$ cat src/rtl/regfile_wb_scheduler.sv
// Register-file writeback scheduler: round-robin arbitration of the ALU and load unit onto
// the single write port, plus a pending-write scoreboard for decode hazard detection.
module regfile_wb_scheduler #(
  parameter int XLEN = 32,
  parameter int NREG = 32,
  localparam int RW  = $clog2(NREG)
) (
  input  logic            clk,
  input  logic            rst,
  input  logic            alu_valid,
  output logic            alu_ready,
  input  logic [RW-1:0]   alu_rd,
  input  logic [XLEN-1:0] alu_data,
  input  logic            lsu_valid,
  output logic            lsu_ready,
  input  logic [RW-1:0]   lsu_rd,
  input  logic [XLEN-1:0] lsu_data,
  output logic            wb_we,
  output logic [RW-1:0]   wb_rd,
  output logic [XLEN-1:0] wb_data,
  input  logic            alloc_valid,
  input  logic [RW-1:0]   alloc_rd,
  output logic            alloc_ready,
  input  logic [RW-1:0]   rs1,
  input  logic [RW-1:0]   rs2,
  output logic            raw_hazard
);

  // last_grant_reg: 0 = ALU won most recently, 1 = load unit won most recently
  logic            last_grant_reg;
  logic            wb_we_reg;
  logic [RW-1:0]   wb_rd_reg;
  logic [XLEN-1:0] wb_data_reg;
  logic [NREG-1:0] pending_reg;
  logic [NREG-1:0] pending_next;

  logic            grant_alu;
  logic            grant_lsu;
  logic            hs_any;
  logic [RW-1:0]   sel_rd;
  logic [XLEN-1:0] sel_data;
  logic            alloc_fire;
  logic [NREG-1:0] set_vec;
  logic [NREG-1:0] clr_vec;

  always_comb begin
    grant_alu = alu_valid & (~lsu_valid | last_grant_reg);
    grant_lsu = lsu_valid & (~alu_valid | ~last_grant_reg);
    hs_any    = grant_alu | grant_lsu;
    sel_rd    = grant_alu ? alu_rd : lsu_rd;
    sel_data  = grant_alu ? alu_data : lsu_data;
  end

  assign alu_ready = grant_alu;
  assign lsu_ready = grant_lsu;

  always_ff @(posedge clk or negedge rst) begin
    if (!rst) begin
      last_grant_reg <= 1'b1;
      wb_we_reg      <= 1'b0;
      wb_rd_reg      <= '0;
      wb_data_reg    <= '0;
    end else begin
      wb_we_reg <= hs_any & (sel_rd != '0);
      if (hs_any) begin
        last_grant_reg <= grant_lsu;
      end
      // x0 handshakes are consumed without disturbing the visible write port
      if (hs_any && sel_rd != '0) begin
        wb_rd_reg   <= sel_rd;
        wb_data_reg <= sel_data;
      end
    end
  end

  assign wb_we   = wb_we_reg;
  assign wb_rd   = wb_rd_reg;
  assign wb_data = wb_data_reg;

  always_comb begin
    alloc_ready = (alloc_rd == '0) | ~pending_reg[alloc_rd] | (wb_we_reg & (wb_rd_reg == alloc_rd));
    alloc_fire  = alloc_valid & alloc_ready & (alloc_rd != '0);
    set_vec     = alloc_fire ? (NREG'(1) << alloc_rd) : '0;
    clr_vec     = wb_we_reg ? (NREG'(1) << wb_rd_reg) : '0;
    raw_hazard  = ((rs1 != '0) & pending_reg[rs1]) | ((rs2 != '0) & pending_reg[rs2]);
  end

  // Set has priority over clear so an allocation landing on the retiring write stays pending
  for (genvar gi = 0; gi < NREG; gi++) begin : g_pending
    if (gi == 0) begin : g_x0
      assign pending_next[gi] = 1'b0;
    end else begin : g_reg
      assign pending_next[gi] = set_vec[gi] | (pending_reg[gi] & ~clr_vec[gi]);
    end
  end

  always_ff @(posedge clk or negedge rst) begin
    if (!rst) begin
      pending_reg <= '0;
    end else begin
      pending_reg <= pending_next;
    end
  end

endmodule

$ cat config.mk
export PLATFORM = ihp-sg13g2
export DESIGN_NAME = regfile_wb_scheduler
export DESIGN_NICKNAME = d
export VERILOG_FILES = /design/src/rtl/regfile_wb_scheduler.sv
export SDC_FILE = /design/constraint.sdc
export NUM_CORES = 1
export LEC_CHECK = 0
export BUFFER_PORTS_ARGS = -buffer_cell sg13g2_buf_4
export CAP_MARGIN = 40
export CORE_UTILIZATION = 55
export CTS_CLUSTER_DIAMETER = 150
export CTS_CLUSTER_SIZE = 5
export DETAILED_ROUTE_END_ITERATION = 6
export PLACE_DENSITY = 0.88
export SETUP_SLACK_MARGIN = 0.2
export SYNTH_ARGS = -nofsm -noshare
export SYNTH_HDL_FRONTEND = slang
export SYNTH_SLANG_ARGS = --single-unit
$ cat constraint.sdc
create_clock -name clk -period 2.2 [get_ports clk]
set_clock_uncertainty 0.2 [all_clocks]
set_input_delay 0.44 -clock clk [delete_from_list [all_inputs] [get_ports clk]]
set_output_delay 0.44 -clock clk [all_outputs]
set_load 0.02 [all_outputs]
==> impl_metrics.env, run 1 <==
export IMPL_slowest_delay_ns=0.24
export IMPL_ys_flop_type="dfrbpq_1"
export IMPL_dieArea_um2=23700
export IMPL_drive_above_1_share_pct=29.17
export IMPL_die_h_um=154.0
export IMPL_nWellTaps=0
export IMPL_n_fill_cell=569
export IMPL_syn_avg_cell_area_um2=20.06
export IMPL_drv_cap=0
export IMPL_synth_top_area_share_pct=44.07
export IMPL_crit_path_end_kind="output pin"
export IMPL_rr_worst_depth=7
export IMPL_firstDrtPassIters=4
export IMPL_netlist_instances=388
export IMPL_power_leakage_uw=0.3408
export IMPL_synth_commonest_cells="75 x mux2_1, 70 x dfrbpq_1, 69 x o21ai_1, 19 x mux4_1, 18 x nand2_1"
export IMPL_hpwl_um=14650
export IMPL_fp_dieW_um=154.0
export IMPL_max_freq_mhz=496.4
export IMPL_finalSetupTns_ns=0
export IMPL_hold_path_class="in2reg"
export IMPL_io_buffers=135
export IMPL_clk_latency_ns=0.33
export IMPL_viasPerCell=6.687
export IMPL_gp_congestion=0.5959
export IMPL_yosysTopAreaCell="dfrbpq_1"
export IMPL_dr_wl_metal4_um=806
export IMPL_antenna_found_initial=0
export IMPL_synthMostInstantiatedCell="mux2_1"
export IMPL_hold_violations=0
export IMPL_drv_slew=0
export IMPL_yosysWarnings=1
export IMPL_min_path_cells=2
export IMPL_tightest_slew_ns=0.2880
export IMPL_slew_headroom_pct=88.51
export IMPL_post_place_cells=522
export IMPL_cp_depth=8
export IMPL_cp_max_fo=6
export IMPL_nets=638
export IMPL_drt_first_iter_violations=286
export IMPL_cts_tree="built"
export IMPL_cpLargestDelayFamily="buffers and inverters"
export IMPL_synth_cell_types=31
export IMPL_violations="fanout limit"
export IMPL_synth_fp_nets=482
export IMPL_cp_endpoint="alloc_ready"
export IMPL_cts_sinks=70
export IMPL_crit_buf_inv=3
export IMPL_syn_to_final_growth_pct=28.10
export IMPL_p_per_area_nw_per_um2=441.7
export IMPL_diodes=0
export IMPL_cpMaxStageDelayCell="mux4_1"
export IMPL_synth_area_top_cells="dfrbpq_1 44%, mux2_1 17%, mux4_1 9.3%"
export IMPL_setup_viol=0
export IMPL_grt_pass1_vias=3790
export IMPL_grt_total_usage_pct=10.29
export IMPL_grt_overflow_total=0
export IMPL_ys_ff_latch=70
export IMPL_seq_area_frac_synth_pct=44.07
export IMPL_rsz0062_at_grt="yes"
export IMPL_num_rows=31
export IMPL_ant_nets=0
export IMPL_initial_core_util_pct=56.01
export IMPL_final_cells=552
export IMPL_h_tree_depth=4
export IMPL_r2r_start="last_grant_reg"
export IMPL_path_clk_slew_ns=0.03
export IMPL_vdd_drop_max_mv=6.388
export IMPL_r2r_slack_ns=0.51
export IMPL_crit_type="in2out"
export IMPL_drcViolationCount=0
export IMPL_startpoint_type="input port"
export IMPL_critPathLaunch="alloc_rd[0]"
export IMPL_clock_root_buffer="buf_4"
export IMPL_grt_pass1_wl_um=27160
export IMPL_metal2_length_um=8720
export IMPL_metal3WireLength_um=8392
export IMPL_wl_per_cell_um=32.46
export IMPL_cp_required_ns=1.56
export IMPL_fin_crit_ns=2.014
export IMPL_clock_path_buffers=2
export IMPL_r2r_end="wb_data[22]"
export IMPL_io_pins=136
export IMPL_crit_arrival_ns=1.37
export IMPL_status="complete, but fails checks"
export IMPL_largest_reg_flops=32
export IMPL_grt_max_degree=17
export IMPL_drt_total_wl_um=17920
export IMPL_fanout_violations=1
export IMPL_netlist_area_um2=7782
export IMPL_numCtsBuffers=17
export IMPL_min_period_over_period_pct=91.56
export IMPL_vias=3691
export IMPL_crit_chain="buf_4 -> buf_2 -> mux4_1 -> o21ai_1 -> o21ai_1 -> or2_1 -> nand3_1 -> buf_4"
export IMPL_coreArea_um2=13890
-- cell usage in the layout, fill, tap and decap left out, types with 2 or more instances in the layout --
cell type | netlist | layout
buf_2 | 9 | 3
and3_1 | 2 | 2
nand2_1 | 18 | 18
buf_8 | 8 | 17
nand4_1 | 4 | 4
a21o_1 | 3 | 3
dfrbpq_1 | 70 | 70
nor4_1 | 5 | 4
nor2_1 | 9 | 9
nand2b_1 | 16 | 16
a221oi_1 | 3 | 3
nand3_1 | 12 | 12
mux2_1 | 75 | 75
inv_1 | 8 | 18
xor2_1 | 4 | 4
or2_1 | 3 | 3
buf_4 | 7 | 137
mux4_1 | 19 | 19
nor2b_1 | 9 | 9
and2_1 | 3 | 3
nor3_1 | 8 | 8
nor4_2 | 1 | 2
buf_1 | 10 | 33
a22oi_1 | 2 | 2
a21oi_1 | 5 | 5
o21ai_1 | 69 | 69
-- how the worst min path moves through the flow --
stage,startpoint,endpoint,slack (ns)
2_1_floorplan,last_grant_reg,last_grant_reg,0.08
3_3_place_gp,last_grant_reg,last_grant_reg,0.1
3_5_place_dp,last_grant_reg,last_grant_reg,0.11
4_1_cts,lsu_valid,last_grant_reg,0.06
5_1_grt,lsu_valid,last_grant_reg,0.05
6_report,lsu_valid,last_grant_reg,0.07
-- metrics by stage --
step	hold WS (ns)	area [µm²]	total power [µW]	setup slack, ns	util (%)
after floorplan	0.08204	7782	3041	0.3246	-
after global placement	0.09735	9489	3441	0.2320	68.30
after detailed placement	0.1086	9489	3481	0.2016	68.30
after CTS	0.05767	9936	4391	0.2146	71.52
after global routing	0.05211	9968	4572	0.1385	71.75
final	0.07070	9968	4403	0.1856	71.75
-- area by class of cell --
class	instances	area [µm²]	area share (%)
clock buffers	17	391.9	3.932
clock inverters	10	54.43	0.5461
inverters	8	43.55	0.4368
multi-input cells	274	3785	37.97
flip-flops and latches	70	3429	34.40
repair buffers	173	2264	22.72
-- kinds of logic (layout without fill, tap and decap cells) --
kind of cell | Yosys count | count (layout) | share of synthesized area (%)
xor gates and xnor gates | 5 | 5 | 0.9326
DFF | 70 | 70 | 44.07
muxes | 94 | 94 | 26.79
buffers and inverters | 44 | 208 | 7.438
and+or+nand+nor | 92 | 92 | 10.63
AOI/OAI and AO/OA | 83 | 83 | 10.14
-- worst register-to-register path, delay by kind of cell (launching register included) --
family                 cells  stage delay (ns)
buffers and inverters      3             0.67
DFF                        1             0.21
muxes                      2             0.33
and+or+nand+nor            2             0.18
-- power breakdown --
group          switching (µW)  internal [µW]  total, µW
sequential                297           2200       2500
clock                     350            561        911
combinational             422            573        995
total                    1070           3330       4400
-- per-layer routing --
metal	track usage [%]	up-vias	part of all wire, %
Metal1	-	1810	-
Metal2	25.15	1756	49
Metal3	16.73	125	47
Metal4	0.2704	0	4.5
Metal5	0	-	0
-- timing repair --
action / in CTS / in global routing
resized for setup: 0 / 1
setup buffers: 0 / 3
setup endpoints to repair: 0 / 2
hold buffers: 0 / 0
Power figures use the tool's default switching activity.
==> run 2, diff against run 1 <==
- ABC_AREA: default -> 1
- PLACE_DENSITY: 0.88 -> 0.87
==> run 2 against run 1 <==
Against the previous run: the run still ends with fanout limit unresolved; maximum frequency is 2.3% higher; clock power is 0.4% lower; power rose by 1.1%; synthesized cell count rose by 57%; synthesized area increased by 5.5%; critical path depth increased by 3; largest cell class unchanged; core utilization up 4.5 points; clock-buffer cell count stayed put; non-clock buffer count is 37 higher.
==> impl_metrics.env, run 2 <==
export IMPL_status="complete, but fails checks"
export IMPL_violations="fanout limit"
export IMPL_synth_fp_nets=705
export IMPL_drt_total_wl_um=21680
export IMPL_yosysTopAreaCell="dfrbpq_1"
export IMPL_seq_area_frac_synth_pct=41.77
export IMPL_netlist_instances=611
export IMPL_hold_violations=0
export IMPL_cp_max_fo=7
export IMPL_diodes=0
export IMPL_firstDrtPassIters=5
export IMPL_wl_per_cell_um=26.90
export IMPL_slowest_delay_ns=0.13
export IMPL_syn_avg_cell_area_um2=13.44
export IMPL_drv_slew=0
export IMPL_startpoint_type="input port"
export IMPL_tightest_slew_ns=0.2378
export IMPL_vias=5126
export IMPL_synth_cell_types=28
export IMPL_ant_nets=0
export IMPL_mostFrequentLayoutCells="135 x buf_4, 133 x o21ai_1, 112 x nand2_1"
export IMPL_ys_ff_latch=70
export IMPL_crit_path_end_kind="output pin"
export IMPL_largest_reg_flops=32
export IMPL_clk_latency_ns=0.33
export IMPL_nets=892
export IMPL_drv_cap=0
export IMPL_rsz0062_at_grt="yes"
export IMPL_fin_area_um2=10890
export IMPL_synthMostInstantiatedCell="o21ai_1"
export IMPL_crit_arrival_ns=1.33
export IMPL_die_h_um=157.2
export IMPL_cp_required_ns=1.56
export IMPL_clock_root_buffer="buf_4"
export IMPL_ff_latch_area_um2=3449
export IMPL_final_common_cell="buf_4"
export IMPL_synth_area_top_cells="dfrbpq_1 42%, o21ai_1 15%, nand2_1 9.9%"
export IMPL_p_per_area_nw_per_um2=408.9
export IMPL_path_common_cell="o21ai_1"
export IMPL_power_leakage_uw=0.3086
export IMPL_numCtsBuffers=17
export IMPL_slew_headroom_pct=90.52
export IMPL_synth_top_area_share_pct=41.77
export IMPL_gp_congestion=0.6101
export IMPL_min_path_cells=2
export IMPL_crit_type="in2out"
export IMPL_initial_core_util_pct=57.47
export IMPL_clock_path_buffers=2
export IMPL_hold_path_class="reg2reg"
export IMPL_viasPerCell=6.360
export IMPL_rr_worst_depth=10
export IMPL_n_fill_cell=615
export IMPL_cts_hold_buf=0
export IMPL_crit_chain="buf_4 -> buf_2 -> inv_2 -> o21ai_1 -> a21oi_1 -> nor3_2 -> o21ai_1 -> nand3_1 -> nand2b_1 -> o21ai_1 -> buf_4"
export IMPL_io_pins=136
export IMPL_grt_overflow_total=0
export IMPL_drcViolationCount=0
export IMPL_min_period_over_period_pct=89.48
export IMPL_grt_max_degree=17
export IMPL_cpMaxStageDelayCell="o21ai_1"
export IMPL_grt_total_usage_pct=11.94
export IMPL_io_buffers=135
export IMPL_hpwl_um=17350
export IMPL_multiInputGateArea_um2=4035
export IMPL_path_clk_slew_ns=0.03
export IMPL_num_rows=31
export IMPL_fin_crit_ns=1.969
export IMPL_nWellTaps=0
export IMPL_fp_dieW_um=157.2
export IMPL_syn_to_final_growth_pct=32.66
export IMPL_synth_commonest_cells="133 x o21ai_1, 112 x nand2_1, 70 x dfrbpq_1, 61 x nand3_1, 40 x nand2b_1"
export IMPL_setup_viol=0
export IMPL_ys_flop_type="dfrbpq_1"
export IMPL_yosysWarnings=1
export IMPL_antenna_found_initial=0
export IMPL_drt_first_iter_violations=400
export IMPL_netlist_area_um2=8210
export IMPL_dpl_instance_area_um2=10200
export IMPL_drive_above_1_share_pct=27.79
export IMPL_cts_tree="built"
export IMPL_h_tree_depth=4
export IMPL_max_freq_mhz=508.0
export IMPL_cts_sinks=70
export IMPL_grt_pass1_wl_um=33420
export IMPL_fanout_violations=1
export IMPL_grt_pass1_vias=5031
export IMPL_dieArea_um2=24710
export IMPL_vdd_drop_max_mv=10.87
export IMPL_coreArea_um2=14290
export IMPL_finalSetupTns_ns=0
-- run 2: cell count changes after synthesis, sizes merged, moves of 23 or more --
cell	change
nand3	+49
inv	+33
nor2	+23
a21oi	+31
mux2	-75
nand2b	+24
nand2	+102
o21ai	+64
-- run 2: per-layer routing --
metal	GRT usage [%]	part of all wire [%]	up-vias	wire, µm
Metal5	0	0.52	-	113
Metal4	0.9368	8.0	17	1738
Metal3	18.81	45	279	9651
Metal1	-	-	2498	-
Metal2	29.22	47	2332	10180
-- run 2: worst paths after layout --
kind | start | end | slack (ns)
setup / recovery | rs2[0] | raw_hazard | 0.23
hold / removal | wb_data[5] | wb_data[5] | 0.09
setup reg to reg | last_grant_reg | wb_data[11] | 0.46
hold reg to reg | wb_data[5] | wb_data[5] | 0.09
max in group asynchronous | rst | wb_data[5] | 1.17
min in group asynchronous | rst | wb_data[22] | 0.25
-- run 2: power by group --
group,total (µW),internal [µW],switching [µW]
registers,2530,2210,315
logic,1020,452,568
clock network,907,560,346
-- run 2: metrics by stage --
step / util (%) / total power [µW] / std cells / worst slack, ns / hold WS [ns]
after global routing: 76.24 / 4654 / 806 / 0.1753 / 0.06712
final: 76.24 / 4453 / 806 / 0.2314 / 0.09087
after CTS: 74.69 / 4398 / 794 / 0.1867 / 0.08444
after floorplan: - / 2948 / 611 / 0.2800 / 0.07335
after detailed placement: 71.42 / 3483 / 767 / 0.1547 / 0.08492
after global placement: 71.42 / 3448 / 767 / 0.2091 / 0.08004
-- run 2: area by class of cell --
| type | count | area share [%] |
|---|---|---|
| inverters | 41 | 2.549 |
| clock buffers | 17 | 3.598 |
| multi-input cells | 458 | 37.05 |
| flip-flops and latches | 70 | 31.67 |
| repair buffers | 210 | 24.64 |
| clock inverters | 10 | 0.4998 |
-- run 2: what timing repair did --
| action | in CTS | in global routing |
|---|---|---|
| endpoints found under the hold margin | 0 | 0 |
| pin swaps | 0 | 10 |
| setup endpoints to repair | 2 | 2 |
| resized for setup | 4 | 36 |
| setup buffers | 0 | 12 |
-- run 2: worst max-delay path, delay by kind of cell --
kind | cells | cell delay [ns]
AO/OA/AOI/OAI | 4 | 0.34
buffers and inverters | 4 | 0.32
AND/OR/NAND/NOR | 3 | 0.22
-- run 2: kinds of logic after synthesis --
group | Yosys count | share of synthesized area, %
xor gates and xnor gates | 1 | 0.1768
and+or+nand+nor | 280 | 28.88
DFF | 70 | 41.77
buffers and inverters | 83 | 9.216
AOI/OAI and AO/OA | 177 | 19.95
==> run 3, diff against run 2 <==
- CORE_UTILIZATION: 55 -> 53
- PLACE_DENSITY: 0.87 -> 0.85
==> run 3 against run 2 <==
Against the previous run: the flow still finishes with violations (fanout limit); clock power up 1%; setup slack worse by 0.013 ns; register-to-register slack about the same; critical endpoint is now alloc_ready; largest cell class unchanged.
==> impl_metrics.env, run 3 (synthesis results as in run 2) <==
export IMPL_crit_arrival_ns=1.34
export IMPL_r2r_end="wb_data[5]"
export IMPL_cts_sinks=70
export IMPL_drv_slew=0
export IMPL_nets=893
export IMPL_antenna_found_initial=0
export IMPL_grt_total_usage_pct=11.21
export IMPL_r2r_start="last_grant_reg"
export IMPL_slowest_delay_ns=0.10
export IMPL_min_path_cells=2
export IMPL_vias=5206
export IMPL_post_place_cells=770
export IMPL_clock_root_buffer="buf_4"
export IMPL_tightest_slew_ns=0.3224
export IMPL_drt_total_wl_um=21680
export IMPL_crit_path_end_kind="output pin"
export IMPL_drive_above_1_share_pct=27.51
export IMPL_max_freq_mhz=504.6
export IMPL_firstDrtPassIters=5
export IMPL_grt_pass1_vias=4777
export IMPL_min_period_over_period_pct=90.08
export IMPL_cp_required_ns=1.56
export IMPL_cts_tree="built"
export IMPL_vdd_drop_max_mv=9.383
export IMPL_io_buffers=135
export IMPL_gp_congestion=0.6258
export IMPL_cp_max_fo=7
export IMPL_drt_first_iter_violations=393
export IMPL_h_tree_depth=4
export IMPL_final_cells=807
export IMPL_final_common_cell="buf_4"
export IMPL_fanout_violations=1
export IMPL_setup_viol=0
export IMPL_numCtsBuffers=17
export IMPL_r2r_slack_ns=0.45
export IMPL_crit_chain="buf_4 -> buf_8 -> nand2_2 -> buf_1 -> nor2_2 -> nor2_1 -> nand2_1 -> nand3_1 -> nand2_1 -> nor2b_2 -> nor2_2 -> inv_2 -> buf_4"
export IMPL_hpwl_um=17580
export IMPL_p_per_area_nw_per_um2=412.7
export IMPL_clk_latency_ns=0.34
export IMPL_hold_violations=0
export IMPL_fp_dieW_um=159.5
export IMPL_clock_path_buffers=2
export IMPL_finalSetupTns_ns=0
export IMPL_cpLargestDelayFamily="simple AND/OR/NAND/NOR gates"
export IMPL_drv_cap=0
export IMPL_viasPerCell=6.451
export IMPL_rr_worst_depth=12
export IMPL_fin_util_pct=72.25
export IMPL_hold_path_class="reg2reg"
export IMPL_power_leakage_uw=0.3479
export IMPL_status="complete, but fails checks"
export IMPL_syn_to_final_growth_pct=31.82
export IMPL_wl_per_cell_um=26.86
export IMPL_metal3WireLength_um=9891
export IMPL_diodes=0
export IMPL_path_clk_slew_ns=0.03
export IMPL_grt_max_degree=17
export IMPL_mostFrequentLayoutCells="137 x buf_4, 133 x o21ai_1, 111 x nand2_1"
export IMPL_startpoint_type="input port"
export IMPL_hold_path_startpoint="wb_data[26]"
export IMPL_grt_pass1_wl_um=32640
export IMPL_cpMaxStageDelayCell="buf_4"
export IMPL_metal2_length_um=9939
export IMPL_n_fill_cell=702
export IMPL_dieArea_um2=25430
export IMPL_min_to="wb_data[26]"
export IMPL_fin_crit_ns=1.982
export IMPL_drcViolationCount=0
export IMPL_ant_nets=0
export IMPL_num_rows=32
export IMPL_rsz0062_at_grt="no"
export IMPL_nWellTaps=0
export IMPL_slew_headroom_pct=87.14
export IMPL_largest_reg_flops=32
export IMPL_violations="fanout limit"
export IMPL_grt_overflow_total=0
export IMPL_io_pins=136
export IMPL_initial_core_util_pct=54.81
export IMPL_coreArea_um2=14980
export IMPL_die_h_um=159.5
export IMPL_dr_wl_metal4_um=1802
export IMPL_crit_type="in2out"
export IMPL_crit_buf_inv=5
-- run 3: cell types whose count changed in the layout (fill, tap and decap cells not counted), sizes merged --
cell	before	now
buf	227	228
-- run 3: power breakdown --
group | internal, µW | switching (µW)
combinational | 446 | 572
clock | 561 | 359
sequential | 2210 | 317
total | 3220 | 1250
-- run 3: metrics by stage --
stage          total power (µW)  cell area [µm²]  hold slack [ns]  setup WS (ns)
2_1_floorplan              2948             8210          0.07335         0.2800
3_3_place_gp               3434            10150          0.08057         0.2057
3_5_place_dp               3476            10150          0.08519         0.1474
4_1_cts                    4394            10610          0.09284         0.1999
5_1_grt                    4640            10820          0.07647         0.1759
6_report                   4467            10820          0.09298         0.2182
-- run 3: how the worst max path moves through the flow --
stage / start / end / cells past startpoint
global placement: alloc_rd[1] / alloc_ready / 12
global route: alloc_rd[1] / alloc_ready / 12
floorplan: rs2[2] / raw_hazard / 9
CTS: alloc_rd[1] / alloc_ready / 12
finish: alloc_rd[1] / alloc_ready / 13
detailed placement: alloc_rd[1] / alloc_ready / 12
-- run 3: cell type report --
type | count | area (µm²) | area share [%]
Multi-Input combinational cell | 458 | 4050 | 37.42
Sequential cell | 70 | 3449 | 31.87
Clock inverter | 10 | 54.43 | 0.5029
Clock buffer | 17 | 391.9 | 3.621
Timing Repair Buffer | 211 | 2604 | 24.06
Inverter | 41 | 274.0 | 2.531
-- run 3: worst register-to-register path, stage by stage, from the launching register on --
cell and delay [ns]:
dfrbpq_1 0.19, nand2_1 0.07, nand2_2 0.07, buf_1 0.13
nand2b_1 0.08, o21ai_1 0.07, and2_1 0.12, nand4_1 0.08
nand2_1 0.15, buf_2 0.16, buf_2 0.14, nand2_1 0.09
o21ai_1 0.07
-- run 3: metal layers --
| layer | global-route usage, % | vias up | part of all wire [%] |
|---|---|---|---|
| Metal1 | - | 2502 | - |
| Metal2 | 28.44 | 2404 | 46 |
| Metal3 | 17.41 | 295 | 46 |
| Metal4 | 0.3186 | 5 | 8.3 |
| Metal5 | 0 | - | 0.20 |
-- run 3: what timing repair did --
action	in CTS	in global routing
hold buffers	0	0
setup buffers	1	9
pin swaps	1	11
gates resized for setup	4	42
setup endpoints to repair	2	2
